File: src/rtl/if_axi_fetch.sv
`default_nettype none
// ============================================================================
// Module   : if_axi_fetch
// Purpose  : Instruction-fetch AXI4 read master. This block takes the current
//            PC and issues one single-beat read for each PC value. It returns
//            the fetched word to IF/ID. It stalls the PC until the
//            instruction for that PC is available.
// Revision : 1.0 - initial release
// ----------------------------------------------------------------------------
// Parameters
//   ID_W         width of ARID/RID
//   AR_ID        constant ID driven on ARID
//   NOP_INST     word delivered after reset or on an RRESP error
// Ports
//   clk          core clock, rising edge
//   rst_n        asynchronous active-low reset
//   fetch_en     core allowed to fetch (0 parks the FSM in IDLE)
//   pc_in        current PC, stable while pc_stall_axi=1
//   kill         redirect/flush: discard the in-flight fetch result
//   dm_stall     data-memory stall from the MEM stage
//   inst_out     fetched instruction, valid when pc_stall_axi=0
//   pc_stall_axi 1 = PC and IF must hold
//   fetch_err    sticky flag, set when a non-OKAY RRESP is seen
//   AR*/R*       AXI4 read address / read data channels (single beat)
// ============================================================================
module if_axi_fetch #(
    parameter int unsigned     ID_W     = 4,
    parameter logic [ID_W-1:0] AR_ID    = '0,
    parameter logic [31:0]     NOP_INST = 32'h0000_0013
) (
    input  logic            clk,
    input  logic            rst_n,
    input  logic            fetch_en,
    input  logic [31:0]     pc_in,
    input  logic            kill,
    input  logic            dm_stall,
    output logic [31:0]     inst_out,
    output logic            pc_stall_axi,
    output logic            fetch_err,
    output logic [ID_W-1:0] ARID,
    output logic [31:0]     ARADDR,
    output logic [3:0]      ARLEN,
    output logic [2:0]      ARSIZE,
    output logic [1:0]      ARBURST,
    output logic            ARVALID,
    input  logic            ARREADY,
    input  logic [ID_W-1:0] RID,
    input  logic [31:0]     RDATA,
    input  logic [1:0]      RRESP,
    input  logic            RLAST,
    input  logic            RVALID,
    output logic            RREADY
);

    typedef enum logic [1:0] {
        S_IDLE = 2'd0,
        S_ADDR = 2'd1,
        S_DATA = 2'd2,
        S_DONE = 2'd3
    } state_e;

    localparam logic [1:0] RESP_OKAY = 2'b00;

    state_e      state_q, state_d;
    logic        drop_q,  drop_d;
    logic [31:0] inst_q,  inst_d;
    logic        err_q,   err_d;

    // A kill counts only while a read is in flight (address or data phase).
    logic        kill_live;
    // The beat being accepted this cycle is discarded if the fetch was killed
    // earlier or is killed in this very cycle.
    logic        discard_beat;

    assign kill_live    = kill && ((state_q == S_ADDR) || (state_q == S_DATA));
    assign discard_beat = drop_q || kill;

    // ------------------------------------------------------------------
    // State register
    // ------------------------------------------------------------------
    always_ff @(posedge clk or negedge rst_n) begin
        if (!rst_n) begin
            state_q <= S_IDLE;
            drop_q  <= 1'b0;
            inst_q  <= NOP_INST;
            err_q   <= 1'b0;
        end else begin
            state_q <= state_d;
            drop_q  <= drop_d;
            inst_q  <= inst_d;
            err_q   <= err_d;
        end
    end

    // ------------------------------------------------------------------
    // Next-state and handshake outputs
    // ------------------------------------------------------------------
    always_comb begin
        state_d = state_q;
        drop_d  = drop_q;
        inst_d  = inst_q;
        err_d   = err_q;
        ARVALID = 1'b0;
        RREADY  = 1'b0;

        if (kill_live) begin
            drop_d = 1'b1;
        end

        case (state_q)
            S_IDLE: begin
                if (fetch_en) begin
                    state_d = S_ADDR;
                end
            end

            S_ADDR: begin
                // ARVALID stays up until accepted; fetch_en cannot withdraw it.
                ARVALID = 1'b1;
                if (ARREADY) begin
                    state_d = S_DATA;
                end
            end

            S_DATA: begin
                RREADY = 1'b1;
                if (RVALID) begin
                    if (discard_beat) begin
                        // Stale beat: drop it and refetch from the current PC.
                        drop_d  = 1'b0;
                        state_d = S_ADDR;
                    end else begin
                        if (RRESP == RESP_OKAY) begin
                            inst_d = RDATA;
                        end else begin
                            inst_d = NOP_INST;
                            err_d  = 1'b1;
                        end
                        state_d = S_DONE;
                    end
                end
            end

            S_DONE: begin
                // The PC advances on the edge that leaves DONE.
                if (!dm_stall) begin
                    state_d = fetch_en ? S_ADDR : S_IDLE;
                end
            end

            default: begin
                state_d = S_IDLE;
            end
        endcase
    end

    // ------------------------------------------------------------------
    // Outputs
    // ------------------------------------------------------------------
    assign pc_stall_axi = (state_q != S_DONE) || dm_stall;
    assign inst_out     = inst_q;
    assign fetch_err    = err_q;

    assign ARID    = AR_ID;
    assign ARADDR  = {pc_in[31:2], 2'b00};
    assign ARLEN   = 4'd0;
    assign ARSIZE  = 3'b010;
    assign ARBURST = 2'b01;

    // Inputs consumed only by protocol checks below.
    logic unused_inputs;
    assign unused_inputs = ^{pc_in[1:0], RLAST, RID};

`ifndef SYNTHESIS
    // Only one read is ever outstanding, so a beat outside DATA is illegal.
    a_rvalid_in_data: assert property (@(posedge clk) disable iff (!rst_n)
        RVALID |-> (state_q == S_DATA));

    a_rid_match: assert property (@(posedge clk) disable iff (!rst_n)
        RVALID |-> (RID == AR_ID));

    a_rlast_single: assert property (@(posedge clk) disable iff (!rst_n)
        RVALID |-> RLAST);

    a_arvalid_hold: assert property (@(posedge clk) disable iff (!rst_n)
        (ARVALID && !ARREADY) |=> (ARVALID && $stable(ARADDR)));
`endif

endmodule
`default_nettype wire

File: config.mk
export PLATFORM = ihp-sg13g2
export DESIGN_NAME = if_axi_fetch
export DESIGN_NICKNAME = d
export VERILOG_FILES = /design/src/rtl/if_axi_fetch.sv
export SDC_FILE = /design/constraint.sdc
export NUM_CORES = 1
export LEC_CHECK = 0
export BUFFER_PORTS_ARGS = -buffer_cell sg13g2_buf_2
export CORE_UTILIZATION = 41
export CTS_CLUSTER_DIAMETER = 60
export DETAILED_ROUTE_END_ITERATION = 7
export GPL_ROUTABILITY_DRIVEN = 0
export GPL_TIMING_DRIVEN = 1
export PLACE_DENSITY_LB_ADDON = 0.2
export REMOVE_ABC_BUFFERS = 1
export SLEW_MARGIN = 20
export SYNTH_ARGS = -nofsm -noshare
export SYNTH_HDL_FRONTEND = slang
export SYNTH_SLANG_ARGS = --single-unit
File: constraint.sdc
create_clock -name clk -period 2.7 [get_ports clk]
set_input_delay 0.54 -clock clk [delete_from_list [all_inputs] [get_ports clk]]
set_output_delay 0.54 -clock clk [all_outputs]
set_load 0.02 [all_outputs]
File: ihp-sg13g2_excerpts/config.mk
# Some lines of ihp-sg13g2/config.mk
# The design's config.mk overrides what is set with ?=.
export DONT_USE_CELLS += \
sg13g2_lgcp_1 \
sg13g2_sighold \
sg13g2_slgcp_1 \
sg13g2_dfrbp_2
export MIN_ROUTING_LAYER    ?= Metal2
export MAX_ROUTING_LAYER    ?= Metal5
File: ihp-sg13g2_excerpts/tech.lef
# Some lines of ihp-sg13g2/lef/sg13g2_tech.lef
LAYER Metal2
  TYPE ROUTING ;
  DIRECTION VERTICAL ;
  PITCH 0.48 ;
  WIDTH 0.20 ;
END Metal2
LAYER Metal3
  TYPE ROUTING ;
  DIRECTION HORIZONTAL ;
  PITCH 0.42 ;
  WIDTH 0.20 ;
END Metal3
LAYER Metal4
  TYPE ROUTING ;
  DIRECTION VERTICAL ;
  PITCH 0.48 ;
  WIDTH 0.20 ;
END Metal4
LAYER Metal5
  TYPE ROUTING ;
  DIRECTION HORIZONTAL ;
  PITCH 0.42 ;
  WIDTH 0.20 ;
END Metal5
# Some lines of ihp-sg13g2/lef/sg13g2_stdcell.lef
SITE CoreSite
  CLASS CORE ;
  SIZE 0.48 BY 3.78 ;
END CoreSite
File: ihp-sg13g2_excerpts/setRC.tcl
# Some lines of ihp-sg13g2/setRC.tcl
# Resistance in kohm and capacitance in pF, per um of wire. Final timing uses extracted values instead.
set_layer_rc -layer Metal2 -resistance 2.53519E-03 -capacitance 1.69121E-04
set_layer_rc -layer Metal3 -resistance 1.54329E-03 -capacitance 1.82832E-04
set_layer_rc -layer Metal4 -resistance 6.31424E-04 -capacitance 1.66454E-04
set_layer_rc -layer Metal5 -resistance 6.84051E-04 -capacitance 8.57431E-05
set_wire_rc -signal -resistance 2.07259E-03 -capacitance 1.73072E-04
set_wire_rc -clock -resistance 2.48603E-03 -capacitance 1.44812E-04
File: ihp-sg13g2_excerpts/cells.lib
/* Excerpt of the cell library that the flow read, with its values unchanged. Cells: for some kinds
   of gate, the type with the most instances after synthesis of run 1. It also covers part of the
   worst setup path after synthesis of run 1. Delay tables are given for some arcs of that path, cut
   to the rows and columns near its slews and loads. The other tables are samples, cut to their
   first index points. Other cells, attributes and tables are omitted. */
/* ihp-sg13g2/lib/sg13g2_stdcell_typ_1p20V_25C.lib */
library (sg13g2_stdcell_typ_1p20V_25C) {
  delay_model : table_lookup;
  capacitive_load_unit (1,pf);
  leakage_power_unit : "1pW";
  time_unit : "1ns";
  voltage_unit : "1V";
  nom_temperature : 25;
  nom_voltage : 1.2;
  operating_conditions (sg13g2_stdcell_typ_1p20V_25C) {
    process : 1;
    temperature : 25;
    voltage : 1.2;
  }
  power_lut_template (POWER_7x7ds1) {
    variable_1 : input_transition_time;
    variable_2 : total_output_net_capacitance;
  }
  lu_table_template (TIMING_DELAY_7x7ds1) {
    variable_1 : input_net_transition;
    variable_2 : total_output_net_capacitance;
  }
  power_lut_template (passive_POWER_7x1ds1) {
    variable_1 : input_transition_time;
  }
  cell (sg13g2_buf_1) {
    area : 7.2576;
    cell_leakage_power : 110.317;
    pin (X) {
      direction : "output";
      function : "A";
    }
    pin (A) {
      direction : "input";
      capacitance : 0.00226339;
    }
  }
  cell (sg13g2_dfrbpq_1) {
    area : 48.9888;
    cell_leakage_power : 510.516;
    pin (Q) {
      direction : "output";
      function : "IQ";
    }
    pin (CLK) {
      direction : "input";
      capacitance : 0.00276968;
      internal_power () {
        rise_power (passive_POWER_7x1ds1) {
          index_1 ("0.0186, 0.0966");
          values ( \
            "0.0110468, 0.0106605" \
          );
        }
      }
    }
    pin (D) {
      direction : "input";
      capacitance : 0.00141962;
    }
    pin (RESET_B) {
      direction : "input";
      capacitance : 0.00508666;
    }
    ff (IQ,IQN) {
      clear : "RESET_B'";
      clocked_on : "CLK";
      next_state : "D";
    }
  }
  cell (sg13g2_mux2_1) {
    area : 18.144;
    cell_leakage_power : 246.339;
    pin (X) {
      direction : "output";
      function : "(!S*A0)+(S*A1)";
      internal_power () {
        related_pin : "S";
        rise_power (POWER_7x7ds1) {
          index_1 ("0.0186, 0.0966");
          index_2 ("0.001, 0.0234, 0.039");
          values ( \
            "0.00907677, 0.00945737, 0.00948487", \
            "0.00898543, 0.00934673, 0.00940513" \
          );
        }
      }
    }
    pin (A0) {
      direction : "input";
      capacitance : 0.00278055;
    }
    pin (A1) {
      direction : "input";
      capacitance : 0.00288461;
    }
    pin (S) {
      direction : "input";
      capacitance : 0.00505031;
    }
  }
  cell (sg13g2_nand2_1) {
    area : 7.2576;
    pin (Y) {
      direction : "output";
      function : "!(A*B)";
      timing () {
        related_pin : "B";
        timing_sense : negative_unate;
        timing_type : combinational;
        cell_fall (TIMING_DELAY_7x7ds1) {
          index_1 ("0.0186, 0.0966");
          index_2 ("0.001, 0.0234");
          values ( \
            "0.0350609, 0.128175", \
            "0.0596944, 0.16506" \
          );
        }
      }
    }
    pin (A) {
      direction : "input";
      capacitance : 0.00288593;
    }
    pin (B) {
      direction : "input";
      capacitance : 0.00297812;
    }
  }
  cell (sg13g2_nor2b_1) {
    area : 9.072;
    pin (Y) {
      direction : "output";
      function : "!(A+!B_N)";
      timing () {
        related_pin : "A";
        timing_sense : negative_unate;
        timing_type : combinational;
        cell_rise (TIMING_DELAY_7x7ds1) {
          index_1 ("0.0186, 0.0966");
          index_2 ("0.001, 0.0234, 0.039");
          values ( \
            "0.035322, 0.168088, 0.258256", \
            "0.0582541, 0.20336, 0.293643" \
          );
        }
      }
    }
    pin (A) {
      direction : "input";
      capacitance : 0.00292348;
    }
    pin (B_N) {
      direction : "input";
      capacitance : 0.00226593;
    }
  }
}
=== After elaboration in Yosys (flattened, before gate mapping) ===
Index checks and enable logic that the tools add are counted.

* Bits in registers: 36
* Bits of input ports: 78
* Memories kept: 0
* Bits in read-only memories: 0
* Latch bits: 0
* Memory bits (writable): 0

* Bitwise gates (word level): 2
* Mux-type cells: 14
* $lt $le $gt $ge: 0
* Reductions and logical operators: 9
* Div/mod/pow operators: 0
* Equality and inequality tests: 8
* Multipliers: 0
* $add $sub $neg: 0
* Shift operators: 0

{| class="wikitable"
|+ Operators with widths
! kind !! count
|-
| $mux 32 || 1
|-
| $mux 2 || 5
|-
| $ne 2x2->1 const B || 5
|-
| $pmux 2 s4 || 1
|-
| $reduce_and 4->1 || 2
|-
| $mux 1 || 7
|-
| $eq 2x2->1 const B || 2
|-
| $logic_not 2->1 || 2
|-
| $logic_or 1x1->1 || 3
|-
| $reduce_and 3->1 || 1
|-
| $eq 2x1->1 const B || 1
|-
| $not 1->1 || 2
|-
| $logic_and 1x1->1 || 1
|}

=== Depth between registers and ports, before layout ===
Gate-level depths: netlist of run 1.

* Depth in word-level cells: 7
* Mapped depth: 5

=== Worst setup path after synthesis of run 1 ===
No wires, ideal clock.

* Path type: input -> output
* From: in dm_stall
* To: out pc_stall_axi
* Stages: 2
* Slack: 1423 ps
* Data arrival time: 737 ps
* Required time: 2160 ps
* Cell sequence: nor2b_1 > nand2_1

* Cells in the longest elaborated chain, start to end: 1

{| class="wikitable"
|+ RTL lines
! item !! line !! RTL
|-
| start, declared || 36 || <nowiki>input logic dm_stall,</nowiki>
|-
| $logic_or 1x1->1 || 160 || <nowiki>assign pc_stall_axi = (state_q != S_DONE) || dm_stall;</nowiki>
|-
| end, declared || 38 || <nowiki>output logic pc_stall_axi,</nowiki>
|}

No other way between the ends.

=== Final worst setup path of run 1 ===
* From: in kill
* To: reg inst_q[22], in the netlist inst_out[22]

* Cells in the longest elaborated chain, start to end: 3

{| class="wikitable"
|+ RTL lines
! item !! line !! RTL
|-
| start, declared || 35 || <nowiki>input logic kill,</nowiki>
|-
| $logic_or 1x1->1 || 76 || <nowiki>assign discard_beat = drop_q || kill;</nowiki>
|-
| $not 1->1 (no source line) || n/a ||
|-
| $reduce_and 3->1 (no source line) || n/a ||
|-
| end signal, assigned || 90 || <nowiki>inst_q <= inst_d;</nowiki>
|-
| end, declared || 66 || <nowiki>logic [31:0] inst_q, inst_d;</nowiki>
|}

No other way between the ends.
A chain may end at the register's enable or synchronous reset.

=== Use of the excerpt's cells after synthesis of run 1 ===
{| class="wikitable"
|+ Cells by type
! library cell !! count !! area (µm²)
|-
| buf_1 || 47 || 341.1
|-
| dfrbpq_1 || 36 || 1763.6
|-
| mux2_1 || 29 || 526.2
|-
| nor2b_1 || 2 || 18.1
|-
| nand2_1 || 1 || 7.3
|-
| types not in the excerpt (18) || 68 || 758.4
|-
| total || 183 || 3414.7
|}

=== Slew, load and delay along the worst setup path after synthesis of run 1 ===
No wires, ideal clock.

* Path type: input -> output
* Arrival at the input port: 0.5400 ns

{| class="wikitable"
|+ Arcs
! library cell !! arc !! edge in and out !! slew at the input (ns) !! output load (pF) !! arc delay (ns)
|-
| nor2b_1 || A->Y || fall->rise || 0.0000 || 0.0062 || 0.0599
|-
| nand2_1 || B->Y || rise->fall || 0.0700 || 0.0200 || 0.1371
|}

* Data arrival time: 0.7370 ns
* Required time: 2.1600 ns
* Slack: 1.4230 ns

==> out/results.tsv, run 1 <==
metric	value	unit
p_leak	268.7	nW
slew_headroom	87.97	%
maxCapViolations	0	
drive_gt1_share	36.59	%
taps	0	
rows	23	
firstDrtPassIters	4	
dp_hpwl	6613	um
nets	322	
via_count	1330	
synth_area_leader_cell	dfrbpq_1	
io_pins	159	
fin_crit_sh	53.74	%
startpoint_type	input pin	
drv_fanout	0	
htree_num_levels	3	
cts_made_buffers	9	
setup_viol	0	
hold_class	register to register	
cts.sinks	36	
clk_latency	220	ps
fillers	458	
end_kind	register	
hold_slack	283.5	ps
post-cts-setup-buffer-count	0	
synth_area_leaders	dfrbpq_1, mux2_1, buf_1	
max-vdd-ir-drop	0.003037	V
coreArea	7887	sq um
port_buffers	76	
synth.most_common_cell	buf_1	
worst-setup-path-type	input pin to register	
final_antenna_net_count	0	
fp.dieW	126.3	um
die_area	15940	sq um
ctsHoldBuffers	0	
first_global_vias	1526	
drv_slew	0	
fmax	689.1	MHz
initial_core_util	43.29	%
synth_top_cells_by_count	buf_1, dfrbpq_1, and2_1, mux2_1, nor2_1	
cts.repair.resized	0	
netlist_instances	183	
grt-ovfl-total	0	
post_drt_wl_per_cell	32.97	um
synth_cell_types	23	
ys_warn_count	1	
routed_via_density	5.407	
area_growth	15.20	%
grt_max_degree	9	
ys_seq_elements	36	
worst_pin_slew	301.6	ps
path_max_fanout	8	
syn-cell-area	3415	sq um
finalCriticalPeriod	1451	ps
status	completed	
p_per_area	432.7	nW/um^2
finalHoldViolations	0	
fin_skew	4.077	ps
placed_area	3781	sq um
antenna_found_initial	0	
grt_usage	7.097	%
cp.required	2810	ps
synth-main-ff-cell	dfrbpq_1	
diodes	0	
syn_avg_cell_area	18.66	sq um
fp.dieH	126.3	um
grt_pass1_wl	11340	um
drt-total-wl	8110	um
clock_path_buffers	2	
clkTransAtPathRegs	40	ps
design_area	3934	sq um
cts_tree	done	
arrival	1560	ps
seq_area_frac_synth	51.65	%
yosysTopAreaCellShare	51.65	%
clockRootBuffer	buf_4	
rsz0062_at_grt	no	
finalSetupTns	0	ps
drtIter0Drc	77	
drc_errors	0	
report_power, final:
part / internal, mW / switching (mW) / total [mW]
clock network: 0.126 / 0.124 / 0.251
logic: 0.213 / 0.219 / 0.432
registers: 0.959 / 0.0607 / 1.02
area by class of cell:
class / instances / area, sq um / share of cell area [%]
clock buffers: 9 / 130.6 / 3.321
clock inverters: 4 / 21.77 / 0.5535
inverters: 6 / 32.66 / 0.8303
multi-input cells: 86 / 1085 / 27.58
flip-flops and latches: 36 / 1764 / 44.83
tie cells: 15 / 108.9 / 2.768
repair buffers: 90 / 791.1 / 20.11
cell usage in the layout (no fill, tap or decap), drive strengths merged:
| master | synthesis | final |
|---|---|---|
| buf | 53 | 99 |
| dfrbpq | 36 | 36 |
| mux2 | 33 | 33 |
| and2 | 29 | 29 |
| tielo | 1 | 13 |
| inv | 6 | 10 |
| nor2 | 7 | 7 |
| o21ai | 4 | 4 |
| a21oi | 3 | 3 |
| nor2b | 3 | 3 |
| tiehi | 1 | 2 |
| nand2 | 1 | 1 |
| a22oi | 1 | 1 |
| and3 | 1 | 1 |
| or2 | 1 | 1 |
| a21o | 1 | 1 |
| nand2b | 1 | 1 |
| nand3 | 1 | 1 |
through the flow:
stage	total power [mW]	setup slack [ps]	util, %	cells
6_report	1.702	1249	49.87	246
5_1_grt	1.790	1149	49.87	246
4_1_cts	1.722	1237	49.87	246
3_5_place_dp	1.468	989.4	47.94	233
3_3_place_gp	1.463	1005	47.94	233
2_1_floorplan	1.271	1117	-	143
final timing paths:
| check | cells past startpoint | slack [ps] | start | to |
|---|---|---|---|---|
| max reg2reg | 5 | 1290 | state_q[1] | inst_out[22] |
| min | 1 | 280 | fetch_err | fetch_err |
| max | 6 | 1250 | kill | inst_out[22] |
| min in group asynchronous | 1 | 520 | rst_n | inst_out[0] |
| min reg2reg | 1 | 280 | fetch_err | fetch_err |
| max in group asynchronous | 3 | 1610 | rst_n | drop_q |
critical path: stages:
cell	delay, ps
buf_2	70
nor2_1	50
and3_1	220
buf_1	220
buf_1	240
mux2_1	200
sequential cells by signal, summed over array words and instances (netlist names):
signal and cells:
drop_q 1, fetch_err 1, inst_out 32, state_q 2
cell families after synthesis:
logic type,share of synthesized area [%]
buf+inv,16.15
simple gates,11.48
flops,51.65
mux,17.75
compound gates,2.549
other cells,0.4251
layer usage:
metal / global-route usage, % / wire length, um / share of wire, % / vias to the layer above
Metal1: - / - / - / 682
Metal2: 14.52 / 3678 / 45 / 590
Metal3: 11.71 / 3653 / 45 / 34
Metal4: 0 / 123 / 1.5 / 24
Metal5: 2.154 / 655 / 8.1 / -
No activity file was read; power rests on OpenSTA's default activity.
==> run 2: changes to the inputs <==
Settings changed: CORE_UTILIZATION 41 to 38.
Clock period 2.7 ns to 1.3 ns, I/O delays scaled along.
==> run 2 against run 1 <==
Setup slack lost 960 ps. Critical endpoint is now inst_out[5]. Critical path depth shrank 1. Final area grew 1.7%. Highest routed layer unchanged. Largest power group unchanged. First-iteration DRC count grew 16%. Final cell count grew 1.2%. Flip-flop and latch count is the same.
==> out/results.tsv, run 2 (synthesis gave the netlist of run 1 again) <==
metric	value	unit	change
drtIter0Drc	89		+16%
p_leak	305.4	nW	+14%
die_area	16850	sq um	+5.7%
end_kind	register		
setup_viol	0		unchanged
fin_crit_sh	77.66	%	
diodes	0		unchanged
final_cell_mix	buf_2, dfrbpq_1, and2_1, mux2_1, tielo		
cts_made_buffers	9		unchanged
taps	0		unchanged
first_global_vias	1550		+1.6%
finalCriticalPeriod	1010	ps	
routed_via_density	5.229		-3.3%
fp.dieW	129.8	um	+2.8%
largest_reg_flops	32		unchanged
maxCapViolations	0		unchanged
r2r_slack	290	ps	-1000 ps
p_total	3.537	mW	+110%
drc_errors	0		unchanged
finalHoldViolations	0		unchanged
initial_core_util	40.01	%	-3.3 points
route.metal3.wl	3716	um	+1.7%
clkTransAtPathRegs	40	ps	about the same
ctsHoldBuffers	0		unchanged
clock_path_buffers	2		unchanged
nets	325		+0.93%
port_buffers	76		unchanged
dp_hpwl	6423	um	-2.9%
htree_num_levels	3		unchanged
cts_tree	done		
startpoint_type	register		
pre_cts_slack	129.6	ps	-859.8 ps
area_growth	17.16	%	
firstDrtPassIters	4		unchanged
grt_pass1_wl	11200	um	-1.2%
rsz0062_at_grt	no		
finalSetupTns	0	ps	unchanged
grt_usage	6.340	%	-0.76 points
fmax	990.5	MHz	
max-vdd-ir-drop	0.008964	V	+200%
cp.required	1400	ps	-1410 ps
final_common_cell	buf_2		
clockRootBuffer	buf_4		
drv_slew	0		unchanged
grt-ovfl-total	0		unchanged
post-cts-setup-buffer-count	0		unchanged
drt-total-wl	7729	um	-4.7%
fp.dieH	129.8	um	+2.8%
worst_pin_slew	343.0	ps	+41.44 ps
design_area	4001	sq um	+1.7%
grt_max_degree	9		unchanged
cts.sinks	36		unchanged
via_count	1302		-2.1%
coreArea	8535	sq um	+8.2%
cts.repair.resized	0		unchanged
slew_headroom	86.32	%	-1.7 points
metal2Wirelength	3581	um	-2.6%
clk_latency	210	ps	about the same
path_max_fanout	8		unchanged
placed_area	3848	sq um	+1.8%
status	completed		
arrival	1110	ps	-450 ps
fin_skew	0.8269	ps	-3.250 ps
worst_slack	290.4	ps	-958.5 ps
antenna_found_initial	0		unchanged
instances_no_fill	249		+1.2%
final_antenna_net_count	0		unchanged
metal4_length	33	um	-73%
worst-setup-path-type	register to register		
hold_class	input pin to register		
io_pins	159		unchanged
drive_gt1_share	39.76	%	+3.2 points
rows	24		+4.3%
drv_fanout	0		unchanged
p_per_area	884.0	nW/um^2	+100%
post_drt_wl_per_cell	31.04	um	-5.8%
placedCellCount	236		+1.3%
[run 2: cell count changes in the layout (fill, tap and decap cells not counted)]
cell	change
buf_2	+7
buf_1	-6
buf_8	+2
[run 2: metal layers]
metal | part of all wire [%] | track usage [%]
Metal4 | 0.43 | 0
Metal3 | 48 | 11.33
Metal2 | 46 | 12.94
Metal5 | 5.1 | 1.068
[run 2: critical path, cell delays in order, from the launching register on]
cell	delay, ps
dfrbpq_1	180
nor2b_2	110
and3_1	140
buf_2	160
buf_8	120
mux2_2	170
[run 2: cell type report]
cell class | count | area, sq um
Fill cell | 515 | 4534
Inverter | 6 | 32.66
Multi-Input combinational cell | 86 | 1085
Clock buffer | 9 | 130.6
Timing Repair Buffer | 93 | 858.2
Sequential cell | 36 | 1764
Tie cell | 15 | 108.9
Clock inverter | 4 | 21.77
[run 2: final timing paths]
| check | end | cells past startpoint | from |
|---|---|---|---|
| min reg2reg | fetch_err | 1 | fetch_err |
| min in group asynchronous | inst_out[24] | 1 | rst_n |
| max in group asynchronous | inst_out[14] | 3 | rst_n |
| min | state_q[1] | 3 | ARREADY |
| max | inst_out[5] | 5 | state_q[1] |
| max reg2reg | inst_out[5] | 5 | state_q[1] |
[run 2: stage by stage]
stage / util, % / hold slack [ps]
final: 46.88 / 226.9
after detailed placement: 45.09 / 284.1
after floorplan: - / 296.9
after global placement: 45.09 / 274.8
after CTS: 46.88 / 210.5
after global routing: 46.88 / 212.8
[run 2: power by group]
part           internal, mW  switching, mW
Sequential             1.99          0.112
Combinational         0.456          0.462
Clock                 0.263          0.251
Total                  2.71          0.826
